This run uses the ASAP7 PDK with modified .lib files. The gates' delay, capacitance and power values were changed, so the results differ from those of the original ASAP7. The other PDK files (.lef, .gds, wire RC) are unchanged.

`src/rtl/router_pkg.sv`:
```
`default_nettype none
// ============================================================================
// Module      : router_pkg
// Description : Shared constants and state type for the 1x3 router control FSM.
// Revision    : 1.0 - initial release
// ============================================================================
package router_pkg;

   localparam int         NUM_PORTS    = 3;
   localparam logic [1:0] ADDR_INVALID = 2'b11;

   localparam logic [2:0] S_DECODE_ADDRESS     = 3'd0;
   localparam logic [2:0] S_WAIT_TILL_EMPTY    = 3'd1;
   localparam logic [2:0] S_LOAD_FIRST_DATA    = 3'd2;
   localparam logic [2:0] S_LOAD_DATA          = 3'd3;
   localparam logic [2:0] S_FIFO_FULL_STATE    = 3'd4;
   localparam logic [2:0] S_LOAD_AFTER_FULL    = 3'd5;
   localparam logic [2:0] S_LOAD_PARITY        = 3'd6;
   localparam logic [2:0] S_CHECK_PARITY_ERROR = 3'd7;

   typedef enum logic [2:0] {
      DECODE_ADDRESS     = S_DECODE_ADDRESS,
      WAIT_TILL_EMPTY    = S_WAIT_TILL_EMPTY,
      LOAD_FIRST_DATA    = S_LOAD_FIRST_DATA,
      LOAD_DATA          = S_LOAD_DATA,
      FIFO_FULL_STATE    = S_FIFO_FULL_STATE,
      LOAD_AFTER_FULL    = S_LOAD_AFTER_FULL,
      LOAD_PARITY        = S_LOAD_PARITY,
      CHECK_PARITY_ERROR = S_CHECK_PARITY_ERROR
   } state_t;

endpackage : router_pkg
`default_nettype wire

```
`src/rtl/router_fsm.sv`:
```
`default_nettype none
// ============================================================================
// Module      : router_fsm
// Description : Control FSM of the 1x3 packet router; drives the register-stage
//               phase strobes, FIFO write enable and source busy.
// Revision    : 1.0 - initial release
// ============================================================================
module router_fsm
   import router_pkg::*;
(
   input  logic       clock,
   input  logic       resetn,
   input  logic       pkt_valid,
   input  logic [1:0] data_in,
   input  logic       fifo_full,
   input  logic       fifo_empty_0,
   input  logic       fifo_empty_1,
   input  logic       fifo_empty_2,
   input  logic       soft_reset_0,
   input  logic       soft_reset_1,
   input  logic       soft_reset_2,
   input  logic       parity_done,
   input  logic       low_packet_valid,
   output logic       detect_add,
   output logic       lfd_state,
   output logic       ld_state,
   output logic       laf_state,
   output logic       full_state,
   output logic       rst_int_reg,
   output logic       write_enb_reg,
   output logic       busy
);

   state_t     r_state;
   state_t     w_next_state;
   logic [1:0] r_addr;

   // Index 3 (the invalid address) is padded low so it never selects a port.
   logic [3:0] w_fifo_empty;
   logic [3:0] w_soft_reset;
   logic       w_addr_valid;

   assign w_fifo_empty = {1'b0, fifo_empty_2, fifo_empty_1, fifo_empty_0};
   assign w_soft_reset = {1'b0, soft_reset_2, soft_reset_1, soft_reset_0};
   assign w_addr_valid = pkt_valid && (data_in != ADDR_INVALID);

   always_ff @(posedge clock) begin
      if (!resetn) begin
         r_state <= DECODE_ADDRESS;
         r_addr  <= 2'b00;
      end else begin
         r_state <= w_next_state;
         if ((r_state == DECODE_ADDRESS) && w_addr_valid) begin
            r_addr <= data_in;
         end
      end
   end

   always_comb begin
      w_next_state = r_state;
      case (r_state)
         DECODE_ADDRESS: begin
            if (w_addr_valid) begin
               w_next_state = w_fifo_empty[data_in] ? LOAD_FIRST_DATA : WAIT_TILL_EMPTY;
            end
         end
         WAIT_TILL_EMPTY: begin
            if (w_fifo_empty[r_addr]) begin
               w_next_state = LOAD_FIRST_DATA;
            end
         end
         LOAD_FIRST_DATA: w_next_state = LOAD_DATA;
         LOAD_DATA: begin
            // Full takes priority so a simultaneous end-of-packet finishes via LAF.
            if (fifo_full) begin
               w_next_state = FIFO_FULL_STATE;
            end else if (!pkt_valid) begin
               w_next_state = LOAD_PARITY;
            end
         end
         FIFO_FULL_STATE: begin
            if (!fifo_full) begin
               w_next_state = LOAD_AFTER_FULL;
            end
         end
         LOAD_AFTER_FULL: begin
            if (parity_done) begin
               w_next_state = DECODE_ADDRESS;
            end else if (low_packet_valid) begin
               w_next_state = LOAD_PARITY;
            end else begin
               w_next_state = LOAD_DATA;
            end
         end
         LOAD_PARITY: w_next_state = CHECK_PARITY_ERROR;
         CHECK_PARITY_ERROR: begin
            w_next_state = fifo_full ? FIFO_FULL_STATE : DECODE_ADDRESS;
         end
         default: w_next_state = DECODE_ADDRESS;
      endcase

      // A flush of the selected port abandons the packet from any active state.
      if ((r_state != DECODE_ADDRESS) && w_soft_reset[r_addr]) begin
         w_next_state = DECODE_ADDRESS;
      end
   end

   always_comb begin
      detect_add    = (r_state == DECODE_ADDRESS);
      lfd_state     = (r_state == LOAD_FIRST_DATA);
      ld_state      = (r_state == LOAD_DATA);
      laf_state     = (r_state == LOAD_AFTER_FULL);
      full_state    = (r_state == FIFO_FULL_STATE);
      rst_int_reg   = (r_state == CHECK_PARITY_ERROR);
      write_enb_reg = (r_state == LOAD_DATA) || (r_state == LOAD_PARITY) ||
                      (r_state == LOAD_AFTER_FULL);
      busy          = (r_state != DECODE_ADDRESS) && (r_state != LOAD_DATA);
   end

endmodule : router_fsm
`default_nettype wire

```
`config.mk`:
```
export PLATFORM = asap7
export DESIGN_NAME = router_fsm
export DESIGN_NICKNAME = d
export VERILOG_FILES = /design/src/rtl/router_pkg.sv /design/src/rtl/router_fsm.sv
export SDC_FILE = /design/constraint.sdc
export NUM_CORES = 1
export LEC_CHECK = 0
export BC_NLDM_LIB_FILES = /design/modified/asap7sc7p5t_AO_RVT_FF_nldm_211120.lib /design/modified/asap7sc7p5t_INVBUF_RVT_FF_nldm_220122.lib /design/modified/asap7sc7p5t_OA_RVT_FF_nldm_211120.lib /design/modified/asap7sc7p5t_SIMPLE_RVT_FF_nldm_211120.lib /design/modified/asap7sc7p5t_SEQ_RVT_FF_nldm_220123.lib
export BUFFER_PORTS_ARGS = -buffer_cell BUFx2_ASAP7_75t_R
export CAP_MARGIN = 20
export CORE_AREA = 1 1 5.7 5.9
export CORNER = BC
export DETAILED_ROUTE_END_ITERATION = 6
export DIE_AREA = 0 0 6.7 6.9
export GPL_TIMING_DRIVEN = 0
export PLACE_DENSITY = 0.66
export SKIP_LAST_GASP = 1
export SLEW_MARGIN = 20
export SYNTH_ARGS = -nofsm -noshare
export SYNTH_HDL_FRONTEND = slang
export SYNTH_SLANG_ARGS = --single-unit
```
`constraint.sdc`:
```
# times in ps, capacitances in fF
create_clock -name clock -period 175 [get_ports clock]
set_input_delay 17.5 -clock clock [delete_from_list [all_inputs] [get_ports clock]]
set_output_delay 17.5 -clock clock [all_outputs]
set_load 2 [all_outputs]
```
`asap7_excerpts/config.mk`:
```
# From asap7/config.mk (excerpt)
# A value set with ?= is a default, which the design's own settings replace.
export DONT_USE_CELLS          = *x1p*_ASAP7* *xp*_ASAP7*
export DONT_USE_CELLS          += SDF* ICG*
export IO_PLACER_H             ?= M4
export IO_PLACER_V             ?= M5
export MIN_ROUTING_LAYER       ?= M2
export MIN_CLK_ROUTING_LAYER   ?= M4
export MAX_ROUTING_LAYER       ?= M7
```
`asap7_excerpts/tech.lef`:
```
# From asap7/lef/asap7_tech_1x_201209.lef (excerpt)
LAYER M2
  TYPE ROUTING ;
  DIRECTION HORIZONTAL ;
  WIDTH 0.018 ;
  PITCH 0.045 0.036 ;
END M2
LAYER M3
  TYPE ROUTING ;
  DIRECTION VERTICAL ;
  PITCH 0.036 ;
  WIDTH 0.018 ;
END M3
LAYER M4
  TYPE ROUTING ;
  DIRECTION HORIZONTAL ;
  PITCH 0.048 ;
  WIDTH 0.024 ;
END M4
LAYER M5
  TYPE ROUTING ;
  DIRECTION VERTICAL ;
  PITCH 0.048 ;
  WIDTH 0.024 ;
END M5
LAYER M6
  TYPE ROUTING ;
  DIRECTION HORIZONTAL ;
  PITCH 0.064 ;
  WIDTH 0.032 ;
END M6
LAYER M7
  TYPE ROUTING ;
  DIRECTION VERTICAL ;
  PITCH 0.064 ;
  WIDTH 0.032 ;
  TYPE ROUTING ;
  DIRECTION VERTICAL ;
END M7
# From asap7/lef/asap7sc7p5t_28_R_1x_220121a.lef (excerpt)
SITE asap7sc7p5t
  CLASS CORE ;
  SIZE 0.054 BY 0.270 ;
END asap7sc7p5t
```
`asap7_excerpts/setRC.tcl`:
```
# From asap7/setRC.tcl (excerpt)
# kohm/um and fF/um, for estimates until the routed wires are extracted.
set_layer_rc -layer M2 -resistance 4.62311E-02 -capacitance 1.84542E-01
set_layer_rc -layer M3 -resistance 3.63251E-02 -capacitance 1.53955E-01
set_layer_rc -layer M4 -resistance 2.03083E-02 -capacitance 1.89434E-01
set_layer_rc -layer M5 -resistance 1.93005E-02 -capacitance 1.71593E-01
set_layer_rc -layer M6 -resistance 1.18619E-02 -capacitance 1.76146E-01
set_layer_rc -layer M7 -resistance 1.25311E-02 -capacitance 1.47030E-01
set_wire_rc -signal -resistance 3.23151E-02 -capacitance 1.73323E-01
set_wire_rc -clock -resistance 5.13971E-02 -capacitance 1.44549E-01
```
`asap7_excerpts/modified/cells.lib`:
```
/* modified .lib: these are not the original PDK's values */
/* An excerpt, not the whole library; the values are the modified ones that the flow read. Cells:
   for some kinds of gate, the type with the most total area after synthesis. It also covers part of
   the worst setup path after layout. Some of that path's arcs have their delay table, with only the
   index points near the path's slews and loads. Where several tables fit an arc's edges, the
   slowest sets its delay; tables that set no delay on this path are left out. Further tables are
   examples, with their first few index points only. All files have the units and conditions of the
   first. Everything else is left out. */
/* /design/modified/asap7sc7p5t_AO_RVT_FF_nldm_211120.lib (modified) */
library (asap7sc7p5t_AO_RVT_FF_nldm_211120) {
  delay_model : table_lookup;
  capacitive_load_unit (1,ff);
  leakage_power_unit : "1pW";
  time_unit : "1ps";
  voltage_unit : "1V";
  input_threshold_pct_fall : 50;
  input_threshold_pct_rise : 50;
  nom_voltage : 0.77;
  output_threshold_pct_fall : 50;
  output_threshold_pct_rise : 50;
  slew_lower_threshold_pct_fall : 10;
  slew_lower_threshold_pct_rise : 10;
  slew_upper_threshold_pct_fall : 90;
  slew_upper_threshold_pct_rise : 90;
  lu_table_template (delay_template_7x7_x1) {
    variable_1 : input_net_transition;
    variable_2 : total_output_net_capacitance;
  }
  power_lut_template (power_template_7x7_x1) {
    variable_1 : input_transition_time;
    variable_2 : total_output_net_capacitance;
  }
  cell (AO21x2_ASAP7_75t_R) {
    area : 0.10206;
    pin (Y) {
      direction : output;
      function : "(A1 * A2) + (B)";
      timing () {
        related_pin : "B";
        timing_sense : positive_unate;
        timing_type : combinational;
        when : "(!A1 * A2)";
        cell_fall (delay_template_7x7_x1) {
          index_1 ("5, 10, 20");
          index_2 ("1.44, 2.88, 5.76");
          values ( \
            "17.8149, 20.2488, 24.2954", \
            "18.9194, 21.3616, 25.4049", \
            "21.1238, 23.5492, 27.5836" \
          );
        }
      }
    }
    pin (A1) {
      direction : input;
      capacitance : 0.724973;
    }
    pin (A2) {
      direction : input;
      capacitance : 0.743603;
    }
    pin (B) {
      direction : input;
      capacitance : 0.743899;
    }
  }
  cell (AOI211x1_ASAP7_75t_R) {
    area : 0.17496;
    leakage_power () {
      value : 49.4074;
    }
    pin (Y) {
      direction : output;
      function : "(!A1 * !B * !C) + (!A2 * !B * !C)";
      timing () {
        related_pin : "B";
        timing_sense : negative_unate;
        timing_type : combinational;
        when : "(!A1 * A2 * !C)";
        cell_rise (delay_template_7x7_x1) {
          index_1 ("10, 20");
          index_2 ("0.72, 1.44");
          values ( \
            "10.2755, 13.0313", \
            "12.111, 15.2083" \
          );
        }
      }
      internal_power () {
        related_pin : "C";
        when : "(!A1 * !A2 * !B)";
        rise_power (power_template_7x7_x1) {
          index_1 ("5, 10");
          index_2 ("0.72, 1.44, 2.88");
          values ( \
            "0.224339, 0.228251, 0.231775", \
            "0.219335, 0.221992, 0.225623" \
          );
        }
      }
    }
    pin (A1) {
      direction : input;
      capacitance : 1.07145;
    }
    pin (A2) {
      direction : input;
      capacitance : 1.16649;
    }
    pin (B) {
      direction : input;
      capacitance : 1.14084;
    }
    pin (C) {
      direction : input;
      capacitance : 1.23983;
    }
  }
}
/* /design/modified/asap7sc7p5t_INVBUF_RVT_FF_nldm_220122.lib (modified) */
library (asap7sc7p5t_INVBUF_RVT_FF_nldm_211120) {
  lu_table_template (delay_template_7x7_x1) {
    variable_1 : input_net_transition;
    variable_2 : total_output_net_capacitance;
  }
  cell (BUFx8_ASAP7_75t_R) {
    area : 0.17496;
    leakage_power () {
      value : 210.051;
    }
    pin (Y) {
      direction : output;
      function : "A";
      timing () {
        related_pin : "A";
        timing_sense : positive_unate;
        timing_type : combinational;
        cell_rise (delay_template_7x7_x1) {
          index_1 ("5, 10");
          index_2 ("5.76, 11.52, 23.04");
          values ( \
            "13.8377, 15.9998, 19.6959", \
            "15.0999, 17.2637, 20.9872" \
          );
        }
      }
    }
    pin (A) {
      direction : input;
      capacitance : 1.16337;
    }
  }
  cell (INVx1_ASAP7_75t_R) {
    area : 0.04374;
    leakage_power () {
      value : 43.0534;
    }
    pin (Y) {
      direction : output;
      function : "!A";
      timing () {
        related_pin : "A";
        timing_sense : negative_unate;
        timing_type : combinational;
        cell_rise (delay_template_7x7_x1) {
          index_1 ("5, 10");
          index_2 ("0.72, 1.44, 2.88");
          values ( \
            "4.68473, 6.46604, 9.95413", \
            "6.01789, 7.98289, 11.4553" \
          );
        }
      }
    }
    pin (A) {
      direction : input;
      capacitance : 0.820459;
    }
  }
}
/* /design/modified/asap7sc7p5t_OA_RVT_FF_nldm_211120.lib (modified) */
library (asap7sc7p5t_OA_RVT_FF_nldm_211120) {
  lu_table_template (delay_template_7x7_x1) {
    variable_1 : input_net_transition;
    variable_2 : total_output_net_capacitance;
  }
  cell (OA211x2_ASAP7_75t_R) {
    area : 0.11664;
    pin (Y) {
      direction : output;
      function : "(A1 * B * C) + (A2 * B * C)";
      timing () {
        related_pin : "C";
        timing_sense : positive_unate;
        timing_type : combinational;
        when : "(A1 * A2 * B)";
        cell_fall (delay_template_7x7_x1) {
          index_1 ("5, 10, 20");
          index_2 ("1.44, 2.88");
          values ( \
            "31.4867, 34.8558", \
            "33.2579, 36.6424", \
            "37.0635, 40.4537" \
          );
        }
      }
    }
    pin (A1) {
      direction : input;
      capacitance : 0.660223;
    }
    pin (A2) {
      direction : input;
      capacitance : 0.695911;
    }
    pin (B) {
      direction : input;
      capacitance : 0.533161;
    }
    pin (C) {
      direction : input;
      capacitance : 0.545658;
    }
  }
  cell (OA21x2_ASAP7_75t_R) {
    area : 0.10206;
    leakage_power () {
      value : 92.3465;
    }
    pin (Y) {
      direction : output;
      function : "(A1 * B) + (A2 * B)";
    }
    pin (A1) {
      direction : input;
      capacitance : 0.754396;
    }
    pin (A2) {
      direction : input;
      capacitance : 0.791158;
    }
    pin (B) {
      direction : input;
      capacitance : 0.776312;
    }
  }
  cell (OA31x2_ASAP7_75t_R) {
    area : 0.2187;
    pin (Y) {
      direction : output;
      function : "(A1 * B1) + (A2 * B1) + (A3 * B1)";
      timing () {
        related_pin : "A3";
        timing_sense : positive_unate;
        timing_type : combinational;
        cell_fall (delay_template_7x7_x1) {
          index_1 ("10, 20");
          index_2 ("1.44, 2.88, 5.76");
          values ( \
            "20.6909, 23.6184, 28.4767", \
            "23.8749, 26.791, 31.6134" \
          );
        }
      }
    }
    pin (A1) {
      direction : input;
      capacitance : 1.19177;
    }
    pin (A2) {
      direction : input;
      capacitance : 1.19702;
    }
    pin (A3) {
      direction : input;
      capacitance : 1.4136;
    }
    pin (B1) {
      direction : input;
      capacitance : 0.67852;
    }
  }
}
/* /design/modified/asap7sc7p5t_SIMPLE_RVT_FF_nldm_211120.lib (modified) */
library (asap7sc7p5t_SIMPLE_RVT_FF_nldm_250407) {
  lu_table_template (delay_template_7x7) {
    variable_1 : input_net_transition;
    variable_2 : total_output_net_capacitance;
  }
  power_lut_template (power_template_7x7) {
    variable_1 : input_transition_time;
    variable_2 : total_output_net_capacitance;
  }
  cell (AND2x2_ASAP7_75t_R) {
    area : 0.08748;
    cell_leakage_power : 63.9726;
    leakage_power () {
      value : 63.9726;
    }
    pin (Y) {
      direction : output;
      function : "(A * B)";
      internal_power () {
        related_pin : "B";
        rise_power (power_template_7x7) {
          index_1 ("5, 10, 20");
          index_2 ("1.44, 2.88");
          values ( \
            "0.323385, 0.334184", \
            "0.318496, 0.327935", \
            "0.312342, 0.31818" \
          );
        }
      }
    }
    pin (A) {
      direction : input;
      capacitance : 0.605114;
    }
    pin (B) {
      direction : input;
      capacitance : 0.617402;
    }
  }
  cell (AND2x4_ASAP7_75t_R) {
    area : 0.1458;
    pin (Y) {
      direction : output;
      function : "(A * B)";
      timing () {
        related_pin : "A";
        timing_sense : positive_unate;
        timing_type : combinational;
        cell_fall (delay_template_7x7) {
          index_1 ("20, 40, 80");
          index_2 ("2.88, 5.76");
          values ( \
            "14.2625, 15.9126", \
            "18.045, 19.7706", \
            "23.4215, 25.278" \
          );
        }
      }
    }
    pin (A) {
      direction : input;
      capacitance : 1.20727;
    }
    pin (B) {
      direction : input;
      capacitance : 1.16341;
    }
  }
  cell (NAND2x1_ASAP7_75t_R) {
    area : 0.08748;
    cell_leakage_power : 67.9112;
    leakage_power () {
      value : 67.9112;
    }
    pin (Y) {
      direction : output;
      function : "(!A) + (!B)";
      timing () {
        related_pin : "A";
        timing_sense : negative_unate;
        timing_type : combinational;
        cell_rise (delay_template_7x7) {
          index_1 ("5, 10");
          index_2 ("0.72, 1.44");
          values ( \
            "5.73866, 7.22033", \
            "6.95155, 8.44207" \
          );
        }
      }
    }
    pin (A) {
      direction : input;
      capacitance : 1.32715;
    }
    pin (B) {
      direction : input;
      capacitance : 1.32908;
    }
  }
  cell (NOR2x1_ASAP7_75t_R) {
    area : 0.08748;
    cell_leakage_power : 44.4967;
    leakage_power () {
      value : 44.4967;
    }
    pin (Y) {
      direction : output;
      function : "(!A * !B)";
      timing () {
        related_pin : "A";
        timing_sense : negative_unate;
        timing_type : combinational;
        cell_rise (delay_template_7x7) {
          index_1 ("5, 10, 20");
          index_2 ("0.72, 1.44");
          values ( \
            "7.89409, 10.0919", \
            "9.31204, 11.58", \
            "11.1388, 13.8429" \
          );
        }
      }
    }
    pin (A) {
      direction : input;
      capacitance : 1.31822;
    }
    pin (B) {
      direction : input;
      capacitance : 1.33607;
    }
  }
  cell (OR3x1_ASAP7_75t_R) {
    area : 0.08748;
    cell_leakage_power : 44.4121;
    leakage_power () {
      value : 44.4121;
    }
    pin (Y) {
      direction : output;
      function : "(A) + (B) + (C)";
      timing () {
        related_pin : "A";
        timing_sense : positive_unate;
        timing_type : combinational;
        cell_rise (delay_template_7x7) {
          index_1 ("5, 10, 20");
          index_2 ("0.72, 1.44");
          values ( \
            "7.38929, 8.92891", \
            "8.43023, 9.9718", \
            "9.85206, 11.4158" \
          );
        }
      }
    }
    pin (A) {
      direction : input;
      capacitance : 0.817119;
    }
    pin (B) {
      direction : input;
      capacitance : 0.766484;
    }
    pin (C) {
      direction : input;
      capacitance : 0.807835;
    }
  }
  cell (XOR2x2_ASAP7_75t_R) {
    area : 0.16038;
    cell_leakage_power : 111.981;
    leakage_power () {
      value : 111.981;
    }
    pin (Y) {
      direction : output;
      function : "(A * !B) + (!A * B)";
      timing () {
        related_pin : "A";
        timing_sense : non_unate;
        timing_type : combinational;
        cell_rise (delay_template_7x7) {
          index_1 ("5, 10");
          index_2 ("1.44, 2.88");
          values ( \
            "17.6032, 19.5733", \
            "18.7214, 20.6946" \
          );
        }
      }
    }
    pin (A) {
      direction : input;
      capacitance : 1.01574;
    }
    pin (B) {
      direction : input;
      capacitance : 1.10337;
    }
  }
}
/* /design/modified/asap7sc7p5t_SEQ_RVT_FF_nldm_220123.lib (modified) */
library (asap7sc7p5t_SEQ_RVT_FF_nldm_220123) {
  lu_table_template (delay_template_7x7) {
    variable_1 : input_net_transition;
    variable_2 : total_output_net_capacitance;
  }
  power_lut_template (passive_power_template_7x1) {
    variable_1 : input_transition_time;
  }
  cell (DFFHQNx1_ASAP7_75t_R) {
    area : 0.2916;
    leakage_power () {
      value : 105.489;
    }
    pin (QN) {
      direction : output;
      function : "IQN";
    }
    pin (CLK) {
      direction : input;
      capacitance : 0.563771;
      internal_power () {
        when : "(!D * !QN)";
        fall_power (passive_power_template_7x1) {
          index_1 ("5, 10");
          values ( \
            "0.503657, 0.499592" \
          );
        }
      }
    }
    pin (D) {
      direction : input;
      capacitance : 0.671058;
    }
    ff (IQN,IQNN) {
      clocked_on : "CLK";
      next_state : "!D";
    }
  }
  cell (DFFHQNx2_ASAP7_75t_R) {
    area : 0.30618;
    pin (QN) {
      direction : output;
      function : "IQN";
      timing () {
        related_pin : "CLK";
        timing_sense : non_unate;
        timing_type : rising_edge;
        cell_fall (delay_template_7x7) {
          index_1 ("5, 10");
          index_2 ("5.76, 11.52, 23.04");
          values ( \
            "45.9699, 54.8794, 69.2528", \
            "47.3757, 56.285, 70.6788" \
          );
        }
      }
    }
    pin (CLK) {
      direction : input;
      capacitance : 0.563716;
    }
    pin (D) {
      direction : input;
      capacitance : 0.671277;
    }
    ff (IQN,IQNN) {
      clocked_on : "CLK";
      next_state : "!D";
    }
  }
}
```
# results with the modified .lib
* Yosys cells after proc, flatten, opt, wreduce, memory -nomap -nowiden *
Index checks and enable logic that the tools add are counted.

operators by class
  reductions and logical operators = 10
  bitwise operators = 1
  order comparisons = 2
  equal/unequal tests = 13
  muxes and demuxes = 16

operators with widths
  kind                  count
  $mux W3               8
  $pmux W3 S8           1
  $eq A3 B3 Y1 const B  4
  $bmux W1 S2           3
  $eq A3 B2 Y1 const B  2
  $lt A2 B3 Y1 const B  2
  $ne A2 B2 Y1 const B  3
  $logic_and A1 B1 Y1   4
  $reduce_and A4 Y1     1
  $eq A3 B1 Y1 const B  1
  $logic_not A3 Y1      1
  $mux W1               3
  $ne A3 B2 Y1 const B  1
  $ne A3 B3 Y1 const B  1
  $reduce_bool A3 Y1    1
  $logic_or A1 B1 Y1    2
  $mux W2               1
  $ne A2 B1 Y1 const B  1
  $reduce_or A2 Y1      1
  $not A1 Y1            1

storage, ports and cells
  input bits = 14
  output and inout port bits = 8
  logic and storage cells = 44
  register bits after elaboration = 5

* Longest topological paths before layout *
  depth in word-level cells = 5
  depth in mapped cells = 7
  depth with buffers taken out = 6

* Least setup slack after synthesis *
OpenSTA, ideal clock, no wires.

  path type = flip-flop to flip-flop
  from = reg r_state[0]
  to = reg r_state[2]
  path buffers = 0
  arrival time = 156.5 ps
  cell stages (with the launch flop) = 6
  period minus slack after synthesis = 169.0 ps
  setup slack = 6.0 ps
  data required time = 162.6 ps
  setup time = 12.4 ps
  cells stage by stage = DFFHQNx1 -> AND2x4 -> OA211x2 -> AO21x2 -> OA31x2 -> AOI211x1

between the ends
  cells in the longest elaborated chain, start to end = 3
  elaborated cells between the ends (all ways) = 17
  those cells by class = 11 x eq/ne; 1 x mux; 5 x reduce/logical

ends and longest elaborated chain
  what                                                                    line              text
  from (decl)                                                             router_fsm.sv:34  state_t r_state;
  from (signal assigned)                                                  router_fsm.sv:52  r_state <= w_next_state;
  $eq A3 B2 Y1 (tied with other cells)                                    router_fsm.sv:61  case (r_state)
  $ne A3 B3 Y1 (no line) (tied with other cells)                          --
  $reduce_and A4 Y1 (no line) / $reduce_or A2 Y1 (equally long branches)  --

Several ways; a longest one is shown, not always the timed one.
A chain may end at the register's enable or synchronous reset.

* Final worst setup path *
Same ends and word-level chain as after synthesis.

* The excerpt's cells in the synthesized netlist *
instances and area
  cell             count  area (um^2)
  DFFHQNx1         5      1.458
  AND2x2           10     0.875
  AOI211x1         4      0.700
  OA21x2           6      0.612
  INVx1            12     0.525
  NAND2x1          4      0.350
  OR3x1            3      0.262
  OA211x2          2      0.233
  OA31x2           1      0.219
  BUFx8            1      0.175
  NOR2x1           2      0.175
  XOR2x2           1      0.160
  AND2x4           1      0.146
  AO21x2           1      0.102
  other types (9)  21     2.231
  total            74     8.223

* Cell delays on the worst setup path of the routed design *
Loads are pin plus wire capacitance. Wire resistance can move a delay away from a plain table lookup.

start of the path
  path type = flip-flop to flip-flop
  clock arrival at the launching flip-flop = 21.5 ps

arc by arc
  cell      arc      edge in and out  wire delay to the input (ps)  slew at the input (ps)  fanout  load capacitance (fF)  cell delay (ps)  output arrival (ps)
  DFFHQNx2  CLK->QN  rise->fall       0.0                           7.7                     8       7.81                   49.4             70.9
  AND2x4    A->Y     fall->fall       1.2                           32.6                    5       5.14                   17.8             90.0
  OA211x2   C->Y     fall->fall       0.4                           8.2                     2       1.81                   33.5             123.8
  AO21x2    B->Y     fall->fall       0.1                           14.1                    2       4.31                   23.9             147.9
  OA31x2    A3->Y    fall->fall       0.5                           15.8                    1       1.23                   22.1             170.5
  AOI211x1  B->Y     fall->rise       0.1                           10.4                    1       0.74                   10.4             181.0

at the end point
  arrival time = 181.1 ps
  data required time = 186.7 ps
  setup slack = 5.6 ps

# results with the modified .lib
==> metrics.csv <==
stage;metric;value;unit
status;status;finished clean;
power_and_ir_drop;p_comb_share;75.0;%
clock_network;clock_latency;22;ps
routing;vias;720;
grt;grt_pass1_vias;705;
synthesis;ys_top_cells_by_count;INVx1, AND2x2, AND3x1, AO21x1, OA21x2;
power_and_ir_drop;p_seq_share;15.3;%
run;drv_cap;0;
power_and_ir_drop;p_int;232;uW
power_and_ir_drop;power.share.switching;51.2;%
place;dp_hpwl;136;um
clock_network;cts_tree;built;
floorplanning;io_pins;22;
power_and_ir_drop;p_clk_share;9.7;%
sta;fmaxAchievable;5.90;GHz
clock_network;cts_root_buf;BUFx2;
grt;grt_max_degree;11;
routing;drtIter0Drc;9;
power_and_ir_drop;p_sw;243;uW
sta;hold_viol;0;
floorplanning;start_util;38.6;%
synthesis;netlist_area;8.22;sq um
sta;timing.slew.headroom;82.9;%
sta;fin_ws;5.64;ps
sta;setup_violations;0;
floorplanning;std_cell_rows;17;
routing;wl;157;um
synthesis;synth_flop_cell;DFFHQNx1;
synthesis;synth_area_leaders;DFFHQNx1, AND2x2, AOI211x1;
grt;grt_overflow;0;
synthesis;ys_seq_elements;5;
power_and_ir_drop;p_leak;5.33;nW
critical_path;rrSetupSlack;6;ps
routing;vias_per_cell;5.37;
synthesis;synth.largest_area_cell;DFFHQNx1;
finish;area_growth;35.5;%
floorplanning;die_area;46.2;sq um
clock_network;cts.clk_slew.worst_paths;8;ps
routing;ant_nets;0;
routing;drt_first_pass_iters;2;
critical_path;cp.arrival;181;ps
critical_path;crit_type;register to register;
worst_hold_path;hold_path.class;input port to register;
sta;tightestPinTransition;54.7;ps
clock_network;clock_sinks;5;
sta;final.min_clock_period;169;ps
place;gp_congestion;0.467;
power_and_ir_drop;total_power;475;uW
clock_network;cts_buffers;3;
power_and_ir_drop;ir_drop;11.6;mV
sta;finalCritPeriodShare;96.8;%
finish;nNetsFinal;115;
routing;wl_per_cell;1.17;um
clock_network;htreeDepth;1;
synthesis;yosysUniqueCellTypes;23;
synthesis;ys_async_sr_fraction;0;%
sta;skew;0.943;ps
critical_path;critPathLaunchType;register;
synthesis;synth.most_common_cell;INVx1;
synthesis;avgSynthCellArea;0.111;sq um
synthesis;synth_top_cell_area_share;17.7;%
grt;globalRouteTotalUtil;4.55;%
finish;final_layout_size_suffix_gt1_share;54.0;%
synthesis;yosysSeqAreaShare;17.7;%
power_and_ir_drop;power.density;42600;mW/mm^2
critical_path;required;187;ps
clock_network;clk_path_buf_depth;2;
grt;grt_pass1_wl;267;um
sta;rsz0062_at_grt;no;
critical_path;end_kind;register;
floorplanning;fp.dieW;6.70;um
sta;slew_viol_final;0;
place;dp_worst_setup_slack;-0.201;ps
sta;holdWs;22.5;ps
critical_path;crit_fanout;8;
synthesis;yosys_warnings;1;
floorplanning;core;21.3;sq um
synthesis;synth_nets;88;
routing;drc;0;
synthesis;syn_inst;74;
finish;antenna_cells;0;
floorplanning;die_h;6.90;um
place;portBuffers;21;
[cells by family after synthesis]
family	Yosys count	share of synthesized area (%)
and+or+nand+nor	30	34.2
DFF	5	17.7
buffers and inverters	14	10.3
xor gates and xnor gates	1	1.95
AOI/OAI and AO/OA	24	35.8
[worst paths after layout]
kind,from,to,depth (start not counted)
hold / removal,resetn,r_addr[0],3
setup reg to reg,r_state[0],r_state[2],5
setup / recovery,r_state[0],r_state[2],5
hold reg to reg,r_addr[0],r_addr[0],2
[sequential cells by signal (all words and copies together) (netlist names)]
register and flops:
r_state 3, r_addr 2
[layer usage]
metal / wire length, um / share of wire (%) / track usage, % / vias to the layer above
M1: - / - / - / 305
M5: 16 / 10 / 4.33 / 0
M7: 0 / 0 / 0 / -
M4: 10 / 6.4 / 0.755 / 20
M2: 58 / 37 / 8.89 / 362
M3: 71 / 45 / 8.43 / 33
M6: 0 / 0 / 0 / 0
[cell usage in the layout (no fill, tap or decap), types with 2 or more instances in the layout]
cell type,count
BUFx2,25
INVx1,12
AND2x2,10
AND3x1,7
AO21x1,7
OA21x2,6
NAND2x1,4
AOI211x1,4
DFFHQNx1,4
OR3x1,3
NOR2x1,2
OA211x2,2
[metrics by stage]
step | util, % | setup TNS [ps] | instance area (sq um) | std cells
detailed placement | 50.4 | -0.201 | 10.7 | 129
floorplan | - | 0 | 8.22 | 74
global route | 52.3 | 0 | 11.1 | 134
finish | 52.3 | 0 | 11.1 | 134
CTS | 51.8 | 0 | 11.0 | 133
global placement | 50.4 | 0 | 10.7 | 129
[final cells by class]
cell class,instances,area (sq um)
Fill cell,140,10.2
Multi-Input combinational cell,55,5.92
Timing Repair Buffer,22,1.62
Sequential cell,5,1.47
Tap cell,34,0.991
Inverter,12,0.525
Buffer,2,0.321
Clock buffer,4,0.292
[worst max-delay path: stages, from the launching register on]
cell,delay [ps]
DFFHQNx2,49
AND2x4,18
OA211x2,33
AO21x2,24
OA31x2,22
AOI211x1,10
[what timing repair did]
item,CTS,global route
hold endpoints to repair,0,0
hold buffers,0,0
setup buffers,0,1
setup endpoints to repair,0,1
gates resized for setup,0,1
[power groups by stage]
stage | Sequential [mW] | Clock (mW) | Combinational [mW]
after floorplan | 0.0699 | 0 | 0.293
after global placement | 0.0723 | 0 | 0.350
after detailed placement | 0.0725 | 0 | 0.351
after CTS | 0.0717 | 0.0461 | 0.352
after global routing | 0.0738 | 0.0477 | 0.374
final | 0.0725 | 0.0460 | 0.356
(Power assumes the default switching activity.)
